### src/rtl/dmem_arbiter.sv
// Two-port arbiter/sequencer in front of the single-ported data memory.
// One request is accepted at a time (IDLE -> ISSUE -> RESP). It is checked
// for alignment, type and range, gets at most one memory enable pulse, and
// is answered with a one-cycle rvalid on the port that won the grant.
module dmem_arbiter #(
  parameter int ADDR_LIMIT_BITS = 12
) (
  input  logic        clk,
  input  logic        rst,
  input  logic        p0_req,
  input  logic        p1_req,
  input  logic        p0_we,
  input  logic        p1_we,
  input  logic [2:0]  p0_type,
  input  logic [2:0]  p1_type,
  input  logic [31:0] p0_addr,
  input  logic [31:0] p1_addr,
  input  logic [31:0] p0_wdata,
  input  logic [31:0] p1_wdata,
  output logic        p0_gnt,
  output logic        p1_gnt,
  output logic        p0_rvalid,
  output logic        p1_rvalid,
  output logic [31:0] rsp_data,
  output logic        rsp_err,
  output logic        mem_read_en,
  output logic        mem_write_en,
  output logic [2:0]  load_type,
  output logic [2:0]  store_type,
  output logic [31:0] ram_address_load,
  output logic [31:0] ram_address_store,
  output logic [31:0] data_in,
  input  logic [31:0] data_out
);

  typedef enum logic [1:0] {S_IDLE, S_ISSUE, S_RESP} state_t;

  state_t      r_state;
  logic        r_last_grant;   // port that received the most recent grant
  logic        r_port;         // port of the request in flight
  logic        r_we;
  logic [2:0]  r_type;
  logic [31:0] r_addr;
  logic [31:0] r_wdata;
  logic        r_err;
  logic        r_rd_en;
  logic        r_wr_en;
  logic        r_rvalid0;
  logic        r_rvalid1;
  logic        r_rsp_err;
  logic [31:0] r_rsp_data;

  logic        w_idle;
  logic        w_gnt0;
  logic        w_gnt1;
  logic        w_sel;
  logic        w_we;
  logic [2:0]  w_type;
  logic [31:0] w_addr;
  logic [31:0] w_wdata;
  logic        w_err;
  logic [31:0] w_resp_data;

  // Round-robin grant: a lone requester wins, on a tie the port that did
  // not win last time goes first. Grants are only offered in IDLE.
  assign w_idle = (r_state == S_IDLE);
  assign w_gnt0 = w_idle & p0_req & (~p1_req | r_last_grant);
  assign w_gnt1 = w_idle & p1_req & (~p0_req | ~r_last_grant);
  assign w_sel  = w_gnt1;

  assign w_we    = w_sel ? p1_we    : p0_we;
  assign w_type  = w_sel ? p1_type  : p0_type;
  assign w_addr  = w_sel ? p1_addr  : p0_addr;
  assign w_wdata = w_sel ? p1_wdata : p0_wdata;

  // Error classification of the winning request, captured with the latch.
  always_comb begin
    w_err = 1'b0;
    if (w_type[1:0] == 2'b01 && w_addr[0])
      w_err = 1'b1;
    if (w_type[1:0] == 2'b10 && w_addr[1:0] != 2'b00)
      w_err = 1'b1;
    if (!w_we && (w_type == 3'b011 || w_type == 3'b110 || w_type == 3'b111))
      w_err = 1'b1;
    if (w_we && !(w_type == 3'b000 || w_type == 3'b001 || w_type == 3'b010))
      w_err = 1'b1;
    if (|w_addr[31:ADDR_LIMIT_BITS])
      w_err = 1'b1;
  end

  // Load result formatting: the memory already sign-extends B/H, so only
  // the unsigned variants need their upper bits cleared.
  always_comb begin
    w_resp_data = data_out;
    case (r_type)
      3'b100:  w_resp_data = {24'b0, data_out[7:0]};
      3'b101:  w_resp_data = {16'b0, data_out[15:0]};
      default: w_resp_data = data_out;
    endcase
    if (r_we || r_err)
      w_resp_data = '0;
  end

  // Sequencer: latch in IDLE, pulse the memory in ISSUE, answer in RESP.
  always_ff @(posedge clk) begin
    if (rst) begin
      r_state      <= S_IDLE;
      r_last_grant <= 1'b1;
      r_port       <= 1'b0;
      r_we         <= 1'b0;
      r_type       <= '0;
      r_addr       <= '0;
      r_wdata      <= '0;
      r_err        <= 1'b0;
      r_rd_en      <= 1'b0;
      r_wr_en      <= 1'b0;
      r_rvalid0    <= 1'b0;
      r_rvalid1    <= 1'b0;
      r_rsp_err    <= 1'b0;
      r_rsp_data   <= '0;
    end else begin
      case (r_state)
        S_IDLE: begin
          if (w_gnt0 || w_gnt1) begin
            r_last_grant <= w_sel;
            r_port       <= w_sel;
            r_we         <= w_we;
            r_type       <= w_type;
            r_addr       <= w_addr;
            r_wdata      <= w_wdata;
            r_err        <= w_err;
            r_rd_en      <= ~w_we & ~w_err;
            r_wr_en      <= w_we & ~w_err;
            r_state      <= S_ISSUE;
          end
        end
        S_ISSUE: begin
          r_rd_en   <= 1'b0;
          r_wr_en   <= 1'b0;
          r_rvalid0 <= ~r_port;
          r_rvalid1 <= r_port;
          r_rsp_err <= r_err;
          r_state   <= S_RESP;
        end
        S_RESP: begin
          r_rvalid0  <= 1'b0;
          r_rvalid1  <= 1'b0;
          r_rsp_data <= w_resp_data;
          r_state    <= S_IDLE;
        end
        default: r_state <= S_IDLE;
      endcase
    end
  end

  assign p0_gnt            = w_gnt0;
  assign p1_gnt            = w_gnt1;
  assign p0_rvalid         = r_rvalid0;
  assign p1_rvalid         = r_rvalid1;
  assign rsp_err           = r_rsp_err;
  // Read data arrives from the memory register during RESP; outside RESP
  // the last response is held.
  assign rsp_data          = (r_state == S_RESP) ? w_resp_data : r_rsp_data;
  assign mem_read_en       = r_rd_en;
  assign mem_write_en      = r_wr_en;
  assign load_type         = r_type;
  assign store_type        = r_type;
  assign ram_address_load  = r_addr;
  assign ram_address_store = r_addr;
  assign data_in           = r_wdata;

endmodule

### config.mk
export PLATFORM = asap7
export DESIGN_NAME = dmem_arbiter
export DESIGN_NICKNAME = d
export VERILOG_FILES = /design/src/rtl/dmem_arbiter.sv
export SDC_FILE = /design/constraint.sdc
export NUM_CORES = 1
export LEC_CHECK = 0
export ABC_AREA = 1
export BUFFER_PORTS_ARGS = -buffer_cell BUFx4_ASAP7_75t_R
export CORE_UTILIZATION = 49
export CORNER = WC
export CTS_CLUSTER_SIZE = 24
export DETAILED_ROUTE_END_ITERATION = 7
export PLACE_DENSITY_LB_ADDON = 0.08
export SYNTH_ARGS = -nofsm -noshare
export SYNTH_HDL_FRONTEND = slang
export SYNTH_SLANG_ARGS = --single-unit
export TNS_END_PERCENT = 100
### constraint.sdc
# times in ps, capacitances in fF
create_clock -name clk -period 570 [get_ports clk]
set_input_delay 57 -clock clk [delete_from_list [all_inputs] [get_ports clk]]
set_output_delay 57 -clock clk [all_outputs]
set_load 10 [all_outputs]
==> key figures, run 1 <==
Status
  – Status: finished, final reports clean

Floorplan
  – Die X: about 15 um
  – Ports: 313
  – Core Box Area: around 170 um^2
  – Chip height: 15.26 um
  – Core Rows: 48
  – Starting Density: 0.5024
  – Die area: approximately 230 um^2

Timing
  – Final period util: 0.9527
  – Worst-margin pin slew: between 200 and 250 ps
  – Unrepaired setup endpoints after global routing: no
  – Max transition margin: 0.2441
  – Final Critical Period: approximately 540 ps
  – Clk_skew: 8.556 ps
  – Max Clk Rate: roughly 1800 MHz
  – Slew Limit Fails: 0
  – Fin. Hold Viols: 0
  – Final Setup Violations: 0
  – Setup tns final: 0 ps

Placed design
  – GP Congestion: about 0.57
  – Hpwl dp: 1588 um
  – I/O Buffers: 312

Flow run
  – Maxcap violations: 0

Setup path
  – Worst reg2reg endpoint: r_err
  – Crit path arrival time: slightly below 500 ps
  – RR Startpoint: r_state[0]
  – WS Path Type: reg2out
  – CP most frequent cell: INVx2
  – Reg2Reg Depth: 12
  – WP depth: 7
  – Setup crit end: p1_gnt
  – CP Launch Type: flop
  – Crit Path Max Fanout: 23
  – CP bufs+invs: 5
  – CP Capture Type: output port
  – Worst setup startpoint: r_state[0]
  – R2R Setup Slk: just under 70 ps
  – Slowest CP cell: DFFHQNx1
  – CP delay by family, top: buffers and inverters
  – Crit path cell chain: BUFx2 -> NAND2x2 -> INVx2 -> OAI21x1 -> INVx2 -> BUFx6f -> BUFx4
  – Slowest stage delay, CP: 104 ps
  – Critical path required time: about 500 ps

Clock tree
  – CTS sink cnt: between 100 and 150
  – Clock Path Buffers: 2
  – Cts bufs inserted: 9
  – Root Driver: BUFx4
  – TritonCTS clock tree: built
  – H-tree depth: 3
  – Clk Latency, worst-skew pair: just over 100 ps
  – Reg clk slew, reported paths: 51 ps

Layout
  – P&R area growth vs syn: 37.00%
  – Commonest non-fill, non-tap cell in the layout: BUFx4
  – Commonest cells after routing, fill and taps aside: BUFx4, INVx1, DFFHQNx1, OA21x2, AO21x1
  – Fill cells: 951
  – Share of cells above drive strength 1: 0.4975
  – Final nets: about 1200
  – Diodes inserted: 0

Yosys
  – Synth Cell Area: about 86 um^2
  – Synthesized-area fraction occupied by and/or/nand/nor cells: 0.1300
  – Post-synthesis sequential area ratio: 0.3724
  – Average cell area after synthesis: approximately 0.11 um^2
  – Leading area contributor after synthesis: DFFHQNx1
  – Post-synthesis compound-gate area fraction: 0.3299
  – Largest family of logic cells by synthesized area: compound AO/OA/AOI/OAI gates
  – Synth cell types: 21
  – Gate Count Post-Synth: 758
  – Number of synthesized register bits: 110
  – Syn nets: between 900 and 1000
  – Yosys Warn Count: 1
  – Synth top area share: 0.3724
  – Xor-xnor portion of the synthesized cell area: 0
  – Synth area leaders: DFFHQNx1, OA21x2, BUFx2, OAI21x1, INVx1
  – Synthesized-area fraction occupied by adder cells: 0

Detailed routing
  – Vias: between 7000 and 8000
  – Drt wl/cell: 1.914 um
  – Drt pass-1 iters: 4
  – Routed wire length: between 2000 and 2500 um
  – Post-route ant nets: 0
  – Iter 0 DRT Violations: roughly 180
  – DRC: 0
  – Via density: between 6 and 7

GRT
  – Vias in the first global route: just under 7000
  – First-pass GRT wire length: around 3300 um
  – M2 Usage GRT: 0.2403
  – GRT M4 Usage: 0.06098
  – Gr busiest metal: M2
  – M3 Usage GRT: 0.1867
  – Total GRT Usage: 0.1097
  – Pin count of the biggest net entering global routing: 86
  – Total gr overflow: 0

Power and ir drop
  – Final Power: between 600 and 700 uW
  – Pwr/cell area: around 5500 nW/um^2
  – Lkg Pwr: around 1700 nW
  – Max VDD drop: approximately 1.7 mV

Hold path
  – HP Class: in2reg
  – Worst Hold Launch: p0_addr[20]
==> cell usage after synthesis <==
library cell  count
AND2x2           35
NAND2x1          19
NAND2x2           1
NAND3x1           2
AND3x1           46
INVx2             1
OA21x2           95
BUFx2           108
BUFx3             5
INVx1           139
OAI21x1          54
AOI211x1          1
AOI21x1          23
AO21x1           64
NOR2x2            1
OR3x1             7
AO22x1            8
AO32x1           24
NOR2x1           14
OA211x2           1
DFFHQNx1        110
==> tightest hold or removal path, delay by kind of cell <==
kind | cells | cell delay (ps)
buf+inv | 2 | 47
compound gates | 3 | 39
==> how the worst min path moves through the flow <==
stage | end | slack, ps | depth (start not counted)
floorplan | ram_address_load[12] | 72 | 2
global placement | r_we | 86 | 1
detailed placement | r_we | 86 | 1
CTS | ram_address_load[21] | 10 | 5
global route | ram_address_load[21] | 7 | 5
finish | ram_address_load[20] | 14 | 5
==> logic make-up after synthesis <==
kind of cell	Yosys count
flip-flops	110
AO/OA/AOI/OAI	270
AND/OR/NAND/NOR	125
buffers and inverters	253
==> power breakdown <==
part           leakage [nW]  switching [mW]  internal, mW
clock network          38.3          0.0648        0.0473
registers               300         0.00777         0.210
logic                  1350           0.198         0.124
==> final cells by class <==
| type | count | area, um^2 | share of cell area |
|---|---|---|---|
| inverters | 140 | 6.211 | 0.05263 |
| multi-input cells | 395 | 39.61 | 0.3357 |
| clock buffers | 11 | 1.560 | 0.01322 |
| clock inverters | 5 | 0.9769 | 0.008278 |
| repair buffers | 348 | 34.77 | 0.2947 |
| flip-flops and latches | 110 | 32.08 | 0.2718 |
| well taps | 96 | 2.799 | 0.02372 |
==> per-layer routing <==
metal | share of wire | vias up | routed length [um]
M7 | 0 | - | 0
M6 | 0 | 0 | 0
M5 | 0.087 | 0 | 183
M2 | 0.36 | 3636 | 760
M3 | 0.41 | 476 | 867
M4 | 0.14 | 176 | 303
M1 | - | 2899 | -
==> flip-flops by register name, summed over array words and instances (netlist names), 2 cells and up <==
| signal | flops |
|---|---|
| load_type | 3 |
| ram_address_load | 32 |
| r_rsp_data | 32 |
| data_in | 32 |
| r_state | 2 |
==> through the flow <==
step	cells	util	worst slack, ps	hold slack (ps)	cell area, um^2
3_5_place_dp	1068	0.6644	94.69	86.23	113.9
4_1_cts	1104	0.6878	14.33	9.759	117.9
3_3_place_gp	1068	0.6644	101.1	86.19	113.9
2_1_floorplan	758	-	91.91	72.24	86.14
5_1_grt	1105	0.6883	4.456	7.372	118.0
6_report	1105	0.6883	26.95	13.60	118.0
==> timing repair <==
action / 4_1_cts / 5_1_grt
gates resized for setup: 2 / 0
endpoints found under the hold margin: 20 / 0
setup buffers: 0 / 1
pin swaps: 0 / 0
endpoints found under the setup margin: 32 / 32
hold buffers: 20 / 0
cloned: 0 / 0
Note: power is estimated with default switching activity, not from simulation.
==> run 2: changes to the inputs <==
--- a/config.mk
+++ b/config.mk
@@ -5,9 +5,9 @@
 export SDC_FILE = /design/constraint.sdc
 export NUM_CORES = 1
 export LEC_CHECK = 0
-export ABC_AREA = 1
+export ABC_AREA = 0
 export BUFFER_PORTS_ARGS = -buffer_cell BUFx4_ASAP7_75t_R
-export CORE_UTILIZATION = 49
+export CORE_UTILIZATION = 48
 export CORNER = WC
 export CTS_CLUSTER_SIZE = 24
 export DETAILED_ROUTE_END_ITERATION = 7
==> run 2 against run 1 <==
Against the previous run:
- hold slack improved by 6.2 ps
- die area is 1.5% lower
- sequential power down 3%
- sequential share of layout area increased by 1.1 points
- register-to-register slack about the same
- critical path depth is 2 lower
- synthesized area shrank 3.8%
- critical path type unchanged
==> key figures, run 2 <==
Status
  – Status: finished, final reports clean

Yosys
  – Synth area leaders: DFFHQNx1, AND2x2, OA211x2, BUFx2, AO21x1
  – Synth Cell Area: 82.89 um^2 (-3.8%)
  – Leading area contributor after synthesis: DFFHQNx1
  – Syn nets: 889 (-4.4%)
  – Synth top area share: 0.3870 (+0.01461)
  – Most common cell in the synthesized netlist: INVx1
  – Yosys Warn Count: 1 (unchanged)
  – Number of synthesized register bits: 110 (unchanged)
  – Synth cell types: 23 (+9.5%)
  – Post-synthesis sequential area ratio: 0.3870 (+0.01461)
  – FFs w/ async S/R, synth: 0 (unchanged)
  – Average cell area after synthesis: 0.1156 um^2 (+1.7%)
  – Dominant synthesized flop cell: DFFHQNx1
  – Most instantiated cells after synthesis: INVx1, DFFHQNx1, BUFx2
  – Gate Count Post-Synth: 717 (-5.4%)

GRT
  – M3 Usage GRT: 0.2003 (+0.01357)
  – Total GRT Usage: 0.1148 (+0.005093)
  – First-pass GRT wire length: 3368 um (+2.5%)
  – M2 Usage GRT: 0.2491 (+0.008751)
  – Pin count of the biggest net entering global routing: 55 (-36%)
  – Vias in the first global route: 6895 (-0.96%)
  – GRT M4 Usage: 0.05215 (-0.008827)
  – Gr busiest metal: M2
  – Total gr overflow: 0 (unchanged)

Clock tree
  – Reg clk slew, reported paths: 50 ps (about the same)
  – Root Driver: BUFx4
  – Clock Path Buffers: 2 (unchanged)
  – TritonCTS clock tree: built
  – H-tree depth: 3 (unchanged)
  – CTS sink cnt: 110 (unchanged)
  – Clk Latency, worst-skew pair: 100 ps (about the same)
  – Cts bufs inserted: 9 (unchanged)

Power and ir drop
  – Int Power: 352.6 uW (-7.6%)
  – Max VDD drop: 1.692 mV (+0.16%)
  – Lkg Pwr: 1653 nW (-1.9%)
  – Sequential Power Share: 0.372 (+0.038)
  – Final Power: 569.3 uW (-13%)
  – Sw frac: 0.3777 (-0.03605)
  – Logic pwr share: 0.440 (-0.055)
  – Pwr/cell area: 5016 nW/um^2 (-9.5%)
  – Net switching power: 215.0 uW (-21%)
  – Share of power burned in the clock network: 0.188 (+0.016)

Timing
  – Min Hold Slack: 19.79 ps (+6.193 ps)
  – Max transition margin: 0.3878 (+0.1437)
  – Final Setup Violations: 0 (unchanged)
  – Final period util: 0.9663 (+0.01362)
  – Worst-margin pin slew: 195.9 ps (-45.99 ps)
  – Slew Limit Fails: 0 (unchanged)
  – Setup tns final: 0 ps (unchanged)
  – Clk_skew: 7.642 ps (-0.9138 ps)
  – Fin worst setup slack: 19.19 ps (-7.763 ps)
  – Max Clk Rate: 1816 MHz (-1.4%)
  – Fin. Hold Viols: 0 (unchanged)
  – Final Critical Period: 550.8 ps (+7.763 ps)

Layout
  – Share of cells above drive strength 1: 0.5560 (+0.05850)
  – Final instance area: 113.5 um^2 (-3.8%)
  – Util after Layout: 0.6702 (-0.01807)
  – Diodes inserted: 0 (unchanged)
  – Commonest non-fill, non-tap cell in the layout: BUFx4
  – Commonest cells after routing, fill and taps aside: BUFx4, INVx1, DFFHQNx1, AND2x2, OA211x2
  – Final nets: 1122 (-4.6%)
  – P&R area growth vs syn: 36.94% (about the same)
  – Final Non-Filler Cells: 1051 (-4.9%)

Setup path
  – Crit path arrival time: 494 ps (+8 ps)
  – CP Capture Type: output port
  – Critical path required time: 513 ps (about the same)
  – CP Launch Type: flop
  – Worst setup startpoint: r_state[1]
  – RR Startpoint: r_state[0]
  – Crit Path Max Fanout: 34 (+48%)
  – WS Path Type: reg2out

Placed design
  – Placed cell count: 1032 (-3.4%)
  – Place WS: 67.23 ps (-27.46 ps)
  – Hpwl dp: 1724 um (+8.6%)
  – GP Congestion: 0.6013 (+6.1%)
  – Dpl cell area: 110.8 um^2 (-2.7%)
  – I/O Buffers: 312 (unchanged)

Detailed routing
  – DRC: 0 (unchanged)
  – Vias: 6921 (-3.7%)
  – Drt wl/cell: 2.092 um (+9.3%)
  – Routed wire length: 2199 um (+4.0%)
  – Post-route ant nets: 0 (unchanged)
  – Drt pass-1 iters: 4 (unchanged)
  – Via density: 6.585 (+1.2%)
  – Iter 0 DRT Violations: 142 (-19%)

Floorplan
  – Starting Density: 0.4894 (-0.01297)
  – Die X: 15.14 um (-0.77%)
  – Chip height: 15.14 um (-0.77%)
  – Die area: 229.2 um^2 (-1.5%)
  – Ports: 313 (unchanged)
  – Core Box Area: 169.4 um^2 (-1.2%)
  – Core Rows: 48 (unchanged)

Flow run
  – Maxcap violations: 0 (unchanged)

Hold path
  – Worst Hold Launch: p1_wdata[0]
  – HP Class: in2reg
[run 2: kinds of logic after synthesis]
logic type,synth area share
buffers and inverters,0.1527
AND/OR/NAND/NOR,0.2172
AO/OA/AOI/OAI,0.2431
flip-flops,0.3870
[run 2: area by class of cell]
type	instances	area, um^2
clock buffers	11	1.429
clock inverters	5	0.9477
fillers	886	55.86
inverters	112	4.957
multi-input cells	390	38.16
flip-flops and latches	110	32.08
well taps	96	2.799
repair buffers	327	33.14
[run 2: final timing paths]
kind | depth (start not counted) | slack (ps) | endpoint
max reg2reg | 7 | 67 | r_err
min | 3 | 20 | data_in[0]
min reg2reg | 1 | 93 | r_last_grant
max | 5 | 19 | rsp_data[25]
[run 2: timing repair]
| action | in CTS | in global routing |
|---|---|---|
| hold buffers | 1 | 1 |
| setup buffers | 0 | 1 |
| setup endpoints to repair | 1 | 33 |
| resized for setup | 4 | 1 |
| endpoints found under the hold margin | 3 | 2 |
[run 2: worst max-delay path, cell delays in order (launching register included)]
cell      delay (ps)
DFFHQNx1         101
INVx1             37
NAND2x1           26
BUFx2             87
AO22x1            74
BUFx4             57
[run 2: power by group through the flow]
stage | Sequential [mW] | Combinational (mW) | Clock [mW]
after global placement | 0.219 | 0.249 | 0
after floorplan | 0.218 | 0.189 | 0
after CTS | 0.212 | 0.251 | 0.109
final | 0.212 | 0.250 | 0.107
after detailed placement | 0.220 | 0.250 | 0
after global routing | 0.213 | 0.258 | 0.114
[run 2: layer usage]
metal	routed length, um	vias up
M7	0	-
M6	0	0
M5	211	0
M4	295	178
M3	907	547
M2	784	3443
M1	-	2753
==> run 3: changes to the inputs <==
--- a/config.mk
+++ b/config.mk
@@ -5,9 +5,11 @@
 export SDC_FILE = /design/constraint.sdc
 export NUM_CORES = 1
 export LEC_CHECK = 0
-export ABC_AREA = 0
+export ABC_AREA = 1
 export BUFFER_PORTS_ARGS = -buffer_cell BUFx4_ASAP7_75t_R
-export CORE_UTILIZATION = 48
+export CELL_PAD_IN_SITES_DETAIL_PLACEMENT = 1
+export CELL_PAD_IN_SITES_GLOBAL_PLACEMENT = 1
+export CORE_UTILIZATION = 35
 export CORNER = WC
 export CTS_CLUSTER_SIZE = 24
 export DETAILED_ROUTE_END_ITERATION = 7
==> constraint.sdc (replaced) <==
# times in ps, capacitances in fF
create_clock -name clk -period 560 [get_ports clk]
set_input_delay 56 -clock clk [delete_from_list [all_inputs] [get_ports clk]]
set_output_delay 56 -clock clk [all_outputs]
set_load 10 [all_outputs]
==> run 3 against run 2 <==
Against the previous run:
- sequential power up 5%
- clock skew decreased by 1.5 ps
- combinational power grew 32%
- count of clock-buffer cells in the layout stayed put
- via count rose by 4.7%
- total power rose by 17%
- register-to-register slack better by 6 ps
- largest power group unchanged
==> key figures, run 3 (same netlist as run 1, synthesis figures left out) <==
Timing
  – Max Clk Rate: between 1500 and 2000 MHz
  – Clk_skew: 6.176 ps (-1.466 ps)
  – Unrepaired setup endpoints after global routing: no
  – Worst-margin pin slew: 251.6 ps (+55.70 ps)
  – Final Setup Violations: 0 (unchanged)
  – Final period util: 0.9464
  – Max transition margin: 0.2137 (-0.1741)
  – Fin. Hold Viols: 0 (unchanged)
  – Final Critical Period: 530.0 ps
  – Slew Limit Fails: 0 (unchanged)
  – Setup tns final: 0 ps (unchanged)
  – Fin worst setup slack: 30.01 ps (+10.82 ps)

Clock tree
  – TritonCTS clock tree: built
  – H-tree depth: 3 (unchanged)
  – Root Driver: BUFx4
  – Cts bufs inserted: 9 (unchanged)
  – CTS sink cnt: 110 (unchanged)
  – Clock Path Buffers: 2 (unchanged)
  – Reg clk slew, reported paths: 53 ps (+4 ps)
  – Clk Latency, worst-skew pair: 99 ps (about the same)

Setup path
  – R2R Setup Slk: 73 ps (+6 ps)
  – Crit path cell chain: NOR2x1 -> AND3x1 -> BUFx3 -> AO32x1 -> BUFx4
  – Crit Path Max Fanout: 32 (-5.9%)
  – CP Capture Type: output port
  – Slowest stage delay, CP: 112 ps (+12 ps)
  – Slowest CP cell: DFFHQNx1
  – Worst reg2reg endpoint: r_err
  – Crit path arrival time: 474 ps (-20 ps)
  – CP Launch Type: flop
  – Critical path required time: 504 ps (-9 ps)
  – WS Path Type: reg2out
  – RR Startpoint: r_state[1]
  – Reg2Reg Depth: 11 (+4)

Layout
  – Final nets: 1177 (+4.9%)
  – Commonest cells after routing, fill and taps aside: BUFx4, INVx1, DFFHQNx1, OA21x2, AO21x1
  – Diodes inserted: 0 (unchanged)
  – P&R area growth vs syn: 37.95%
  – Util after Layout: 0.4930 (-0.1772)
  – Commonest non-fill, non-tap cell in the layout: BUFx4
  – Share of cells above drive strength 1: 0.4980 (-0.05800)

GRT
  – Total gr overflow: 0 (unchanged)
  – Pin count of the biggest net entering global routing: 57 (+3.6%)
  – First-pass GRT wire length: 3723 um (+11%)
  – Vias in the first global route: 7237 (+5.0%)
  – Total GRT Usage: 0.09164 (-0.02313)

Placed design
  – GP Congestion: 0.5369 (-11%)
  – Hpwl dp: 1808 um (+4.9%)
  – Place WS: 78.48 ps (+11.26 ps)
  – I/O Buffers: 312 (unchanged)

Hold path
  – Worst Hold Launch: p0_addr[16]
  – HP Class: in2reg
  – WHS Path Cells: 5 (+2)
  – Hold worst-path end: ram_address_load[16]

Detailed routing
  – Routed wire length: 2384 um (+8.4%)
  – Vias: 7244 (+4.7%)
  – Post-route ant nets: 0 (unchanged)
  – DRC: 0 (unchanged)
  – Drt pass-1 iters: 4 (unchanged)
  – Drt wl/cell: 2.121 um (+1.4%)
  – Iter 0 DRT Violations: 129 (-9.2%)
  – Via density: 6.445 (-2.1%)

Status
  – Status: finished, final reports clean

Floorplan
  – Starting Density: 0.3574 (-0.1320)
  – Die area: 312.8 um^2 (+36%)
  – Chip height: 17.69 um (+17%)
  – Die X: 17.69 um (+17%)
  – Core Box Area: 241.0 um^2 (+42%)
  – Ports: 313 (unchanged)
  – Core Rows: 57 (+19%)

Flow run
  – Maxcap violations: 0 (unchanged)

Power and ir drop
  – Lkg Pwr: 1689 nW (+2.2%)
  – Pwr/cell area: 5617 nW/um^2 (+12%)
  – Max VDD drop: 1.685 mV (-0.40%)
run 3: worst max path at each step:
stage                     startpoint                   to  slack, ps  depth (start not counted)
after floorplan           r_state[0]  ram_address_load[7]         82                          8
after detailed placement  r_state[1]                r_err         78                         11
final                     r_state[1]         rsp_data[16]         30                          5
after CTS                 r_state[1]         rsp_data[20]         21                          5
after global placement    r_state[1]                r_err         86                         11
after global routing      r_state[1]         rsp_data[20]          1                          5
run 3: cell type report:
cell class                      count  area (um^2)
Fill cell                        1722        122.2
Multi-Input combinational cell    395        39.61
Timing Repair Buffer              349        34.93
Sequential cell                   110        32.08
Inverter                          140        6.211
Tap cell                          114        3.324
Clock buffer                       11        1.560
Clock inverter                      5        1.108
run 3: critical path: cells and delay by family, from the launching register on:
family	cells	cell delay, ps
AO/OA/AOI/OAI	1	58
buffers and inverters	2	119
flip-flops	1	112
AND/OR/NAND/NOR	2	80
run 3: timing repair:
| item | 4_1_cts | 5_1_grt |
|---|---|---|
| hold buffers | 20 | 0 |
| setup buffers | 2 | 0 |
| endpoints found under the hold margin | 20 | 0 |
| setup endpoints to repair | 32 | 0 |
| gates resized for setup | 1 | 0 |
run 3: power breakdown:
part | internal, mW | leakage [nW] | switching (mW) | total, mW
logic | 0.127 | 1350 | 0.203 | 0.331
registers | 0.214 | 300 | 0.00767 | 0.222
clock network | 0.0478 | 37.7 | 0.0665 | 0.114
run 3: through the flow:
| stage | area [um^2] | std cells | hold WS (ps) | total power, mW |
|---|---|---|---|---|
| after floorplan | 86.14 | 758 | 71.24 | 0.4821 |
| after global placement | 114.5 | 1086 | 86.20 | 0.5612 |
| after detailed placement | 114.5 | 1086 | 86.48 | 0.5615 |
| after CTS | 118.8 | 1124 | 6.502 | 0.6740 |
| after global routing | 118.8 | 1124 | 3.359 | 0.6894 |
| final | 118.8 | 1124 | 10.22 | 0.6675 |
run 3: per-layer routing:
layer  routed length [um]  global-route usage  vias up
M7                      0                   0        -
M6                      0                   0        0
M5                    217             0.05532        0
M4                    229             0.04430      221
M3                   1025              0.1623      431
M2                    911              0.1929     3691
M1                      -                   -     2901
